==> config.mk <==
export PLATFORM = asap7
export DESIGN_NAME = step_ctrl
export DESIGN_NICKNAME = d
export VERILOG_FILES = /design/src/rtl/step_ctrl.sv
export SDC_FILE = /design/constraint.sdc
export NUM_CORES = 1
export LEC_CHECK = 0
export BUFFER_PORTS_ARGS = -buffer_cell BUFx4_ASAP7_75t_R
export CORE_AREA = 1 1 11.5 11.7
export CORNER = BC
export CTS_CLUSTER_DIAMETER = 30
export DETAILED_ROUTE_END_ITERATION = 8
export DIE_AREA = 0 0 12.5 12.7
export PLACE_DENSITY = 0.6
export SLEW_MARGIN = 20
export SYNTH_ARGS = -nofsm -noshare
export SYNTH_HDL_FRONTEND = slang
export SYNTH_SLANG_ARGS = --single-unit
==> constraint.sdc <==
# times in ps, capacitances in fF
create_clock -name clk -period 210 [get_ports clk]
set_input_delay 21 -clock clk [delete_from_list [all_inputs] [get_ports clk]]
set_output_delay 21 -clock clk [all_outputs]
set_load 2 [all_outputs]
==> src/rtl/step_ctrl.sv <==
// Single-step processor clock-enable controller: synchronizes the push button and
// mode switch, debounces the push, and issues one cpu_en pulse per accepted press.
module step_ctrl #(
  parameter int unsigned DEBOUNCE_CYCLES = 500000,
  parameter int unsigned CNT_W           = 16
) (
  input  logic             clk,
  input  logic             reset,
  input  logic             push,
  input  logic             ena_switch,
  output logic             cpu_en,
  output logic             push_level,
  output logic             step_mode,
  output logic [CNT_W-1:0] step_count
);

  localparam int unsigned DB_W    = (DEBOUNCE_CYCLES > 1) ? $clog2(DEBOUNCE_CYCLES) : 1;
  // Transition fires on the edge where the count would reach DEBOUNCE_CYCLES-1,
  // giving a total push-rise to push_level latency of 2+DEBOUNCE_CYCLES.
  localparam int unsigned DB_LAST = (DEBOUNCE_CYCLES > 1) ? DEBOUNCE_CYCLES - 2 : 0;

  typedef enum logic [1:0] {
    ST_LOW       = 2'd0,
    ST_WAIT_HIGH = 2'd1,
    ST_HIGH      = 2'd2,
    ST_WAIT_LOW  = 2'd3
  } state_t;

  state_t          state;
  logic [DB_W-1:0] db_cnt;
  logic            push_s1;
  logic            push_s2;
  logic            ena_s1;
  logic            db_done_c;
  logic            press_c;

  assign db_done_c = (db_cnt >= DB_W'(DB_LAST));
  assign press_c   = (state == ST_WAIT_HIGH) && push_s2 && db_done_c;

  // Two-flop synchronizers; step_mode is the second ena_switch stage.
  always_ff @(posedge clk or negedge reset) begin
    if (!reset) begin
      push_s1   <= 1'b0;
      push_s2   <= 1'b0;
      ena_s1    <= 1'b0;
      step_mode <= 1'b0;
    end else begin
      push_s1   <= push;
      push_s2   <= push_s1;
      ena_s1    <= ena_switch;
      step_mode <= ena_s1;
    end
  end

  // Debounce FSM with registered push_level.
  always_ff @(posedge clk or negedge reset) begin
    if (!reset) begin
      state      <= ST_LOW;
      db_cnt     <= '0;
      push_level <= 1'b0;
    end else begin
      case (state)
        ST_LOW: begin
          if (push_s2) begin
            state  <= ST_WAIT_HIGH;
            db_cnt <= '0;
          end
        end
        ST_WAIT_HIGH: begin
          if (!push_s2) begin
            state  <= ST_LOW;
            db_cnt <= '0;
          end else if (db_done_c) begin
            state      <= ST_HIGH;
            db_cnt     <= '0;
            push_level <= 1'b1;
          end else begin
            db_cnt <= db_cnt + DB_W'(1);
          end
        end
        ST_HIGH: begin
          if (!push_s2) begin
            state  <= ST_WAIT_LOW;
            db_cnt <= '0;
          end
        end
        ST_WAIT_LOW: begin
          if (push_s2) begin
            state  <= ST_HIGH;
            db_cnt <= '0;
          end else if (db_done_c) begin
            state      <= ST_LOW;
            db_cnt     <= '0;
            push_level <= 1'b0;
          end else begin
            db_cnt <= db_cnt + DB_W'(1);
          end
        end
        default: begin
          state      <= ST_LOW;
          db_cnt     <= '0;
          push_level <= 1'b0;
        end
      endcase
    end
  end

  // cpu_en is judged against the value step_mode takes on this same edge.
  always_ff @(posedge clk or negedge reset) begin
    if (!reset) begin
      cpu_en     <= 1'b0;
      step_count <= '0;
    end else if (ena_s1) begin
      cpu_en <= press_c;
      if (press_c) begin
        step_count <= step_count + CNT_W'(1);
      end
    end else begin
      cpu_en <= 1'b1;
    end
  end

endmodule

==> metrics.md, run 1 <==
| Metric | Value |
|---|---|
| Status | `complete, but fails checks` |
| Failing checks | `hold timing` |
| Drt total wl | `745 um` |
| Crit end category | `flip-flop` |
| GR Overflow Total | `0` |
| Critical path's top delay family | `simple AND/OR/NAND/NOR gates` |
| Synth Instances | `around 260` |
| HP Class | `primary input to asynchronous set/reset pin` |
| Router iterations before antenna repair | `4` |
| Worst Skew | `~4.1 ps` |
| TritonCTS clock tree | `done` |
| First-pass GRT wire length | `roughly 1200 um` |
| Largest net degree at the start of global routing | `44` |
| Slew Viols, Final | `0` |
| Worst hold margin | `-5.78 ps` |
| Relative slew slack | `0.655` |
| Synth Area per Inst | `~0.14 um2` |
| Area post-placement | `around 46 um2` |
| Post-synthesis compound-gate area fraction | `0.190` |
| WL/cell | `1.69 um` |
| Startpoint Class | `flip-flop` |
| Worst reg2reg path depth | `5` |
| IO buf count | `22` |
| Total number of yosys warnings | `1` |
| Number of clock sinks seen by CTS | `43` |
| Slowest cell on the critical path | `DFFASRHQNx1` |
| CTS Buf Count | `5` |
| Crit path capture | `db_cnt[16]` |
| Final nets | `between 300 and 400` |
| FILL cells | `between 500 and 600` |
| DIE HEIGHT | `roughly 13 um` |
| Pre-CTS setup slack | `-3.69 ps` |
| Core area | `around 110 um2` |
| Final worst slack | `around 1.5 ps` |
| Pwr Density | `7840 nW/um2` |
| Seq/Total Area, Yosys | `0.436` |
| WS Path Type | `flip-flop to flip-flop` |
| Fmax | `4800 MHz` |
| Sum Neg Setup Slack | `0 ps` |
| Reg2reg end | `db_cnt[16]` |
| Total die area | `around 160 um2` |
| Setup violations, final | `0` |
| Via count | `2871` |
| Critical path origin | `db_cnt[4]` |
| Tot Pwr | `~0.00037 W` |
| Fin util | `0.431` |
| Reg-to-Reg Start | `db_cnt[4]` |
| XOR/XNOR Fraction of Synth Area | `0.0651` |
| Most frequent cells in the layout | `DFFASRHQNx1, TIEHIx1, INVx1, BUFx3, BUFx4` |
| GP Congestion | `between 0.5 and 0.6` |
| Clock Latency Late Sink | `roughly 41 ps` |
| DRC errors left | `0` |
| Clk slew on worst S/H paths | `just under 30 ps` |
| Hold Violations, Final | `10` |
| Dpl hpwl | `530 um` |
| Max stage delay on crit path | `54 ps` |
| Max-cap violations | `0` |
| Combinational family with the most area after synthesis | `simple AND/OR/NAND/NOR gates` |
| Finished Cell Area | `between 40 and 50 um2` |
| Post-synthesis adder-cell area fraction | `0` |
| Period utilization | `0.993` |
| Clock tree buffer depth | `2` |
| H-tree depth | `2` |
| Flops & latches, synth | `between 40 and 50` |
| Simple-gate share of the synthesized area | `0.221` |
| Initial core utilization | `0.341` |
| Row cnt | `39` |
| Levels on crit path | `5` |
| Unique masters post-synth | `30` |
| # IOs | `23` |
| Share of layout cells above drive strength 1 | `0.347` |
| Synth Cell Area | `about 37 um2` |
| Antenna diodes | `0` |
| Chip width | `between 10 and 15 um` |
| Slew @ Worst Pin | `around 110 ps` |
| Antenna-violating nets left | `0` |
| Gr usage total | `0.0594` |
| Initial DRC Count | `around 110` |
| Multi-input gate area | `around 18 um2` |
| Cell breakdown of the critical path | `OR3x1 -> OR5x1 -> OR5x1 -> OA211x2 -> OA22x2` |
| Synthesis-to-layout area growth | `26.5%` |
| Vias in the first global route | `2585` |
| CP required | `between 200 and 250 ps` |
| Vias per inst | `6.51` |
| VDD IR-drop max | `roughly 0.0026 V` |
| RSZ-0062 raised after global routing | `yes` |
| Arrival time worst endpoint | `approximately 250 ps` |
| CTS root buffer | `BUFx2` |
| Buf+Inv Stages, Crit Path | `0` |
| FF+latch area | `around 16 um2` |
| Max FO, Critical Path | `5` |
| Min Tclk post-route | `about 210 ps` |
| R2R setup slack | `approximately 1.5 ps` |
| LEAKAGE | `between 20 and 30 nW` |
| CP most frequent cell | `OR5x1` |
-- per-layer routing --
| layer | wire [um] | global-route usage |
|---|---|---|
| M5 | 26 | 0.0206 |
| M7 | 0 | 0 |
| M2 | 277 | 0.134 |
| M6 | 0 | 0 |
| M4 | 53 | 0.0136 |
| M3 | 388 | 0.122 |
-- worst min path at each step --
stage	end	slack, ps	cells after the start
CTS	db_cnt[6]	0.7	2
finish	db_cnt[6]	-6	2
floorplan	cpu_en	4	0
global placement	push_s1	27	1
detailed placement	ena_s1	27	1
global route	db_cnt[7]	0.2	2
-- stage by stage --
step,hold WS [ps],std cells
floorplan,4.10,303
CTS,0.680,437
finish,-5.78,441
global placement,27.3,420
detailed placement,27.3,420
global route,0.248,441
-- cells by family (layout without fill, tap and decap cells) --
family / count (synthesis) / in the layout
AND/OR/NAND/NOR: 84 / 84
buffers and inverters: 60 / 120
XOR/XNOR: 15 / 15
flip-flops: 43 / 43
other: 1 / 43
AO/OA/AOI/OAI: 58 / 58
-- flip-flops by register name (all words and copies together) (netlist names) --
signal      cells
cpu_en          1
push_s2         1
push_s1         1
step_count     16
push_level      1
db_cnt         19
state           2
step_mode       1
ena_s1          1
-- synthesized netlist by cell type --
cell type	number	area, um2
AO32x1	1	0.117
OR2x2	5	0.437
DFFASRHQNx1	43	16.3
NAND3x1	1	0.160
OR4x1	14	1.43
AO31x2	1	0.233
BUFx2	15	1.09
NAND2x1	9	0.787
NOR3x1	3	0.481
AO221x1	12	1.75
OA21x2	5	0.510
AOI21x1	2	0.233
OR5x1	12	1.40
XNOR2x2	13	2.08
OAI21x1	12	1.40
AND2x2	9	0.787
AND4x1	2	0.204
BUFx3	3	0.262
INVx1	41	1.79
AOI211x1	2	0.350
AND3x1	7	0.612
OA22x2	3	0.437
BUFx4f	1	0.117
TIEHIx1	1	0.0437
NOR2x1	12	1.05
AND5x1	1	0.117
AO21x1	9	0.787
OR3x1	9	0.787
XNOR2x1	2	0.350
OA211x2	11	1.28
-- power by group --
group	total, W	leakage, nW	switching (W)	internal [W]
clock	0.000145	0.332	0.000106	0.0000385
sequential	0.000183	4.40	0.00000256	0.000181
combinational	0.0000428	22.1	0.0000288	0.0000140
-- repair_timing --
action | in CTS | in global routing
setup buffers | 5 | 3
gates cloned | 0 | 1
setup endpoints to repair | 8 | 9
gates resized for setup | 0 | 2
pin swaps | 3 | 5
hold endpoints to repair | 45 | 0
hold buffers | 5 | 0
-- layout make-up --
class                      instances  area share
multi-input combinational        157       0.376
sequential                        43       0.345
timing repair buffer              72       0.143
tap                               78      0.0481
tie                               43      0.0398
inverter                          41      0.0379
clock buffer                       5     0.00770
clock inverter                     2     0.00339
(Power assumes the default switching activity.)
==> run 2: changes to the inputs <==
--- a/config.mk
+++ b/config.mk
@@ -11,8 +11,8 @@
 export CTS_CLUSTER_DIAMETER = 30
 export DETAILED_ROUTE_END_ITERATION = 8
 export DIE_AREA = 0 0 12.5 12.7
-export PLACE_DENSITY = 0.6
-export SLEW_MARGIN = 20
+export PLACE_DENSITY = 0.62
+export SLEW_MARGIN = 10
 export SYNTH_ARGS = -nofsm -noshare
 export SYNTH_HDL_FRONTEND = slang
 export SYNTH_SLANG_ARGS = --single-unit
==> run 2 against run 1 <==
The flow now finishes without violations. Combinational power rose by 2%. Wire length is 0.67% lower. Core utilization is 0.66 points higher. Global-route usage down 0.085 points.
==> metrics.md, run 2 (synthesized netlist as in run 1, its figures left out) <==
| Metric | Value |
|---|---|
| Antenna-violating nets left | `0` |
| HP Class | `primary input to asynchronous set/reset pin` |
| Gr usage total | `0.0585` |
| Antenna diodes | `0` |
| LEAKAGE | `roughly 28 nW` |
| Synthesis-to-layout area growth | `28.5%` |
| CTS root buffer | `BUFx2` |
| Setup violations, final | `0` |
| Fmax | `~4800 MHz` |
| Vias in the first global route | `2606` |
| Drt total wl | `between 700 and 800 um` |
| Total die area | `roughly 160 um2` |
| DRC errors left | `0` |
| Tot Pwr | `about 0.00037 W` |
| Initial core utilization | `0.341` |
| Max FO, Critical Path | `15` |
| Final worst slack | `0.296 ps` |
| Core area | `110 um2` |
| Routing usage on M4 | `0.0108` |
| Hold Violations, Final | `0` |
| Reg2reg end | `step_count[3]` |
| H-tree depth | `2` |
| Max-cap violations | `0` |
| Largest Register | `db_cnt` |
| Router iterations before antenna repair | `4` |
| First-pass GRT wire length | `between 1000 and 1500 um` |
| Chip width | `between 10 and 15 um` |
| Reg-to-Reg Start | `db_cnt[2]` |
| Dpl hpwl | `530 um` |
| Wire length on M2 | `between 200 and 300 um` |
| IO buf count | `22` |
| Max reg flops | `19` |
| Most frequent cells in the layout | `BUFx3, DFFASRHQNx1, TIEHIx1` |
| Routing usage on M3 | `0.121` |
| DIE HEIGHT | `between 10 and 15 um` |
| Leading registers by flop count | `db_cnt x19, step_count x16, state x2` |
| Number of clock sinks seen by CTS | `43` |
| M2 Use GR | `0.130` |
| WL/cell | `1.65 um` |
| Slew Viols, Final | `0` |
| WS Path Type | `flip-flop to flip-flop` |
| CTS Buf Count | `5` |
| CP required | `~240 ps` |
| Min Tclk post-route | `roughly 210 ps` |
| Area post-placement | `between 40 and 50 um2` |
| Pre-CTS setup slack | `-4.40 ps` |
| Fin util | `0.438` |
| Grt peak-use layer | `M2` |
| M4 wire len | `~41 um` |
| Clk slew on worst S/H paths | `about 30 ps` |
| Via count | `2844` |
| Crit end category | `flip-flop` |
| Most common cell after layout, fill and taps aside | `BUFx3` |
| Final cell count without fillers | `roughly 450` |
| Status | `completed` |
| Worst reg2reg path depth | `6` |
| Share of layout cells above drive strength 1 | `0.364` |
| Clock Latency Late Sink | `42 ps` |
| RSZ-0062 raised after global routing | `yes` |
| Initial DRC Count | `roughly 120` |
| Relative slew slack | `0.746` |
| Clock tree buffer depth | `2` |
| Period utilization | `0.999` |
| GP Congestion | `about 0.55` |
| # IOs | `23` |
| TritonCTS clock tree | `done` |
| GR Overflow Total | `0` |
| R2R setup slack | `0.3 ps` |
| Arrival time worst endpoint | `roughly 240 ps` |
| Startpoint Class | `flip-flop` |
| Final nets | `around 380` |
| Largest net degree at the start of global routing | `44` |
| Pwr Density | `around 7800 nW/um2` |
| Slew @ Worst Pin | `approximately 81 ps` |
| Placed Cells | `425` |
| Row cnt | `39` |
| Finished Cell Area | `slightly below 50 um2` |
| WL M3 | `approximately 390 um` |
| Vias per inst | `6.33` |
| VDD IR-drop max | `~0.0027 V` |
| Worst Skew | `just over 4 ps` |
run 2: power by group:
part           switching (W)  total [W]  internal (W)
clock network       0.000107   0.000146     0.0000385
logic              0.0000289  0.0000437     0.0000147
registers         0.00000250   0.000183      0.000181
run 2: timing repair:
item	4_1_cts	5_1_grt
pin swaps	5	13
setup endpoints to repair	12	17
resized for setup	1	3
hold buffers	6	0
gates cloned	0	0
hold endpoints to repair	45	0
setup buffers	4	7
run 2: how the worst max path moves through the flow:
stage / startpoint / endpoint / slack, ps / depth (start not counted)
2_1_floorplan: db_cnt[15] / step_count[15] / -12 / 6
3_3_place_gp: db_cnt[3] / db_cnt[16] / -1 / 5
3_5_place_dp: db_cnt[3] / db_cnt[16] / -4 / 5
4_1_cts: db_cnt[5] / db_cnt[13] / -1 / 6
5_1_grt: db_cnt[16] / step_count[15] / -6 / 5
6_report: db_cnt[2] / step_count[3] / 0.3 / 6
run 2: per-stage QoR:
stage | setup TNS, ps | hold WS (ps)
floorplan | -59.5 | 4.10
global placement | -1.24 | 27.2
detailed placement | -6.58 | 27.3
CTS | -3.25 | 0.623
global route | -25.4 | 0.184
finish | 0 | 1.20
run 2: area by class of cell:
class                   count  area, um2
flip-flops and latches     43       16.3
multi-input cells         157       17.8
fillers                   557       61.7
inverters                  41       1.79
tie cells                  43       1.88
repair buffers             80       7.46
clock inverters             2      0.160
well taps                  78       2.27
clock buffers               5      0.365
run 2: critical path: stages, from the launching register on:
cell	delay, ps
DFFASRHQNx1	54
OR5x1	37
NAND2x1	15
AOI21x1	13
BUFx6f	19
OR5x1	35
XNOR2x2	21
run 2: layer usage:
metal	share of wire	vias to the layer above
M3	0.52	138
M5	0.039	0
M2	0.39	1590
M7	0	-
M6	0	0
M1	-	1087
M4	0.055	29
==> run 3: changes to the inputs <==
--- a/config.mk
+++ b/config.mk
@@ -5,13 +5,13 @@
 export SDC_FILE = /design/constraint.sdc
 export NUM_CORES = 1
 export LEC_CHECK = 0
-export BUFFER_PORTS_ARGS = -buffer_cell BUFx4_ASAP7_75t_R
 export CORE_AREA = 1 1 11.5 11.7
 export CORNER = BC
 export CTS_CLUSTER_DIAMETER = 30
 export DETAILED_ROUTE_END_ITERATION = 8
 export DIE_AREA = 0 0 12.5 12.7
-export PLACE_DENSITY = 0.62
+export DONT_BUFFER_PORTS = 1
+export PLACE_DENSITY = 0.56
 export SLEW_MARGIN = 10
 export SYNTH_ARGS = -nofsm -noshare
 export SYNTH_HDL_FRONTEND = slang
==> run 3 against run 2 <==
Clock power grew 18%. Critical endpoint is now step_count[15]. Die area unchanged. Highest routed layer unchanged. Largest cell class unchanged. Power increased by 6.5%. Core utilization fell by 2.2 points. Cell count shrank 5.3%.
==> metrics.md, run 3 (synthesized netlist as in run 1, its figures left out) <==
| Metric | Value |
|---|---|
| Worst Skew | `about 4.3 ps` |
| Hold Violations, Final | `0` |
| Drt total wl | `approximately 740 um` |
| Relative slew slack | `0.537` |
| Startpoint Class | `flip-flop` |
| Core area | `~110 um2` |
| Clk slew on worst S/H paths | `29 ps` |
| Status | `completed` |
| CP required | `between 200 and 250 ps` |
| Largest Register | `db_cnt` |
| WL/cell | `~1.7 um` |
| Critical path's top delay family | `simple AND/OR/NAND/NOR gates` |
| Number of clock sinks seen by CTS | `between 40 and 50` |
| Via count | `~2.7k` |
| R2R setup slack | `~2.8 ps` |
| Fmax | `approximately 4800 MHz` |
| RSZ-0062 raised after global routing | `yes` |
| Tot Pwr | `between 0.0003 and 0.0004 W` |
| Router iterations before antenna repair | `4` |
| Period utilization | `0.987` |
| Fin util | `0.416` |
| CTS root buffer | `BUFx2` |
| FILL cells | `around 570` |
| Dpl hpwl | `525 um` |
| Setup violations, final | `0` |
| Synthesis-to-layout area growth | `22.1%` |
| Arrival time worst endpoint | `between 200 and 250 ps` |
| LEAKAGE | `25.3 nW` |
| Buf+Inv Stages, Crit Path | `0` |
| Pwr Density | `~8700 nW/um2` |
| TritonCTS clock tree | `done` |
| Slew @ Worst Pin | `around 150 ps` |
| Max reg flops | `19` |
| GP Congestion | `approximately 0.54` |
| H-tree depth | `2` |
| Most frequent cells in the layout | `DFFASRHQNx1, TIEHIx1, BUFx3` |
| DIE HEIGHT | `around 13 um` |
| # IOs | `23` |
| Chip width | `approximately 13 um` |
| CTS Buf Count | `5` |
| Multi-input gate area | `17.8 um2` |
| Largest net degree at the start of global routing | `44` |
| First-pass GRT wire length | `between 1000 and 1500 um` |
| FF+latch area | `around 16 um2` |
| Min Tclk post-route | `just over 200 ps` |
| Initial DRC Count | `90` |
| Max FO, Critical Path | `4` |
| Worst hold margin | `0.811 ps` |
| DRC errors left | `0` |
| Reg-to-Reg Start | `db_cnt[18]` |
| Worst reg2reg path depth | `5` |
| Share of layout cells above drive strength 1 | `0.320` |
| WS Path Type | `flip-flop to flip-flop` |
| Antenna diodes | `0` |
| Max-cap violations | `0` |
| Levels on crit path | `5` |
| Leading registers by flop count | `db_cnt x19, step_count x16, state x2` |
| GR Overflow Total | `0` |
| Total die area | `~160 um2` |
| Crit end category | `flip-flop` |
| Vias in the first global route | `approximately 2.5k` |
| Initial core utilization | `0.341` |
| Cell breakdown of the critical path | `OR4x1 -> OR5x1 -> OR4x1 -> OR5x1 -> XNOR2x1` |
| IO buf count | `0` |
| Row cnt | `39` |
| Antenna-violating nets left | `0` |
| Clock Latency Late Sink | `between 40 and 50 ps` |
| Slowest cell on the critical path | `DFFASRHQNx1` |
| Vias per inst | `approximately 6.5` |
| Max stage delay on crit path | `approximately 48 ps` |
| Slew Viols, Final | `0` |
| Final nets | `between 300 and 400` |
| Clock tree buffer depth | `2` |
| VDD IR-drop max | `roughly 0.0033 V` |
| HP Class | `primary input to asynchronous set/reset pin` |
| Gr usage total | `0.0589` |
| Reg2reg end | `step_count[15]` |
-- run 3: cell count changes in the layout (fill, tap and decap cells not counted), sizes merged --
cell,before,now
INV,43,42
BUF,85,62
-- run 3: worst reg2reg max path: stages, from the launching register on --
cell	delay, ps
DFFASRHQNx1	48
OR4x1	31
OR5x1	34
OR4x1	34
OR5x1	38
XNOR2x1	10
-- run 3: worst max-delay path by stage --
| stage | startpoint | endpoint | slack, ps |
|---|---|---|---|
| floorplan | db_cnt[15] | step_count[15] | -12 |
| global placement | db_cnt[4] | db_cnt[16] | -3 |
| detailed placement | db_cnt[4] | db_cnt[16] | -4 |
| CTS | db_cnt[18] | step_count[15] | -0.6 |
| global route | db_cnt[17] | step_count[15] | -3 |
| finish | db_cnt[18] | step_count[15] | 3 |
-- run 3: where the power goes --
part | switching, W | internal, W | total [W]
sequential | 0.00000230 | 0.000181 | 0.000183
clock | 0.000104 | 0.0000690 | 0.000173
combinational | 0.0000286 | 0.0000124 | 0.0000411
total | 0.000135 | 0.000262 | 0.000397
-- run 3: per-stage QoR --
step	TNS (ps)	instances	worst slack, ps	cell area (um2)
CTS	-0.606	419	-0.606	45.2
finish	0	425	2.75	45.7
floorplan	-59.5	303	-11.5	39.2
global route	-2.87	425	-2.87	45.7
detailed placement	-6.87	400	-4.27	43.5
global placement	-5.21	400	-3.49	43.5
-- run 3: cell type report --
cell class / instances / area share
Clock inverter: 1 / 0.00223
Clock buffer: 6 / 0.0131
Inverter: 41 / 0.0393
Sequential cell: 43 / 0.357
Tap cell: 78 / 0.0498
Multi-Input combinational cell: 157 / 0.390
Timing Repair Buffer: 56 / 0.108
Tie cell: 43 / 0.0412
-- run 3: routing by layer --
| layer | wire [um] | GRT usage |
|---|---|---|
| M7 | 0 | 0 |
| M6 | 0 | 0 |
| M5 | 25 | 0.0193 |
| M4 | 55 | 0.0121 |
| M3 | 376 | 0.120 |
| M2 | 278 | 0.137 |
-- run 3: repair_timing --
item,4_1_cts,5_1_grt
pin swaps,3,10
gates cloned,0,1
hold endpoints to repair,45,0
hold buffers,9,0
setup endpoints to repair,11,13
resized for setup,0,1
setup buffers,3,5
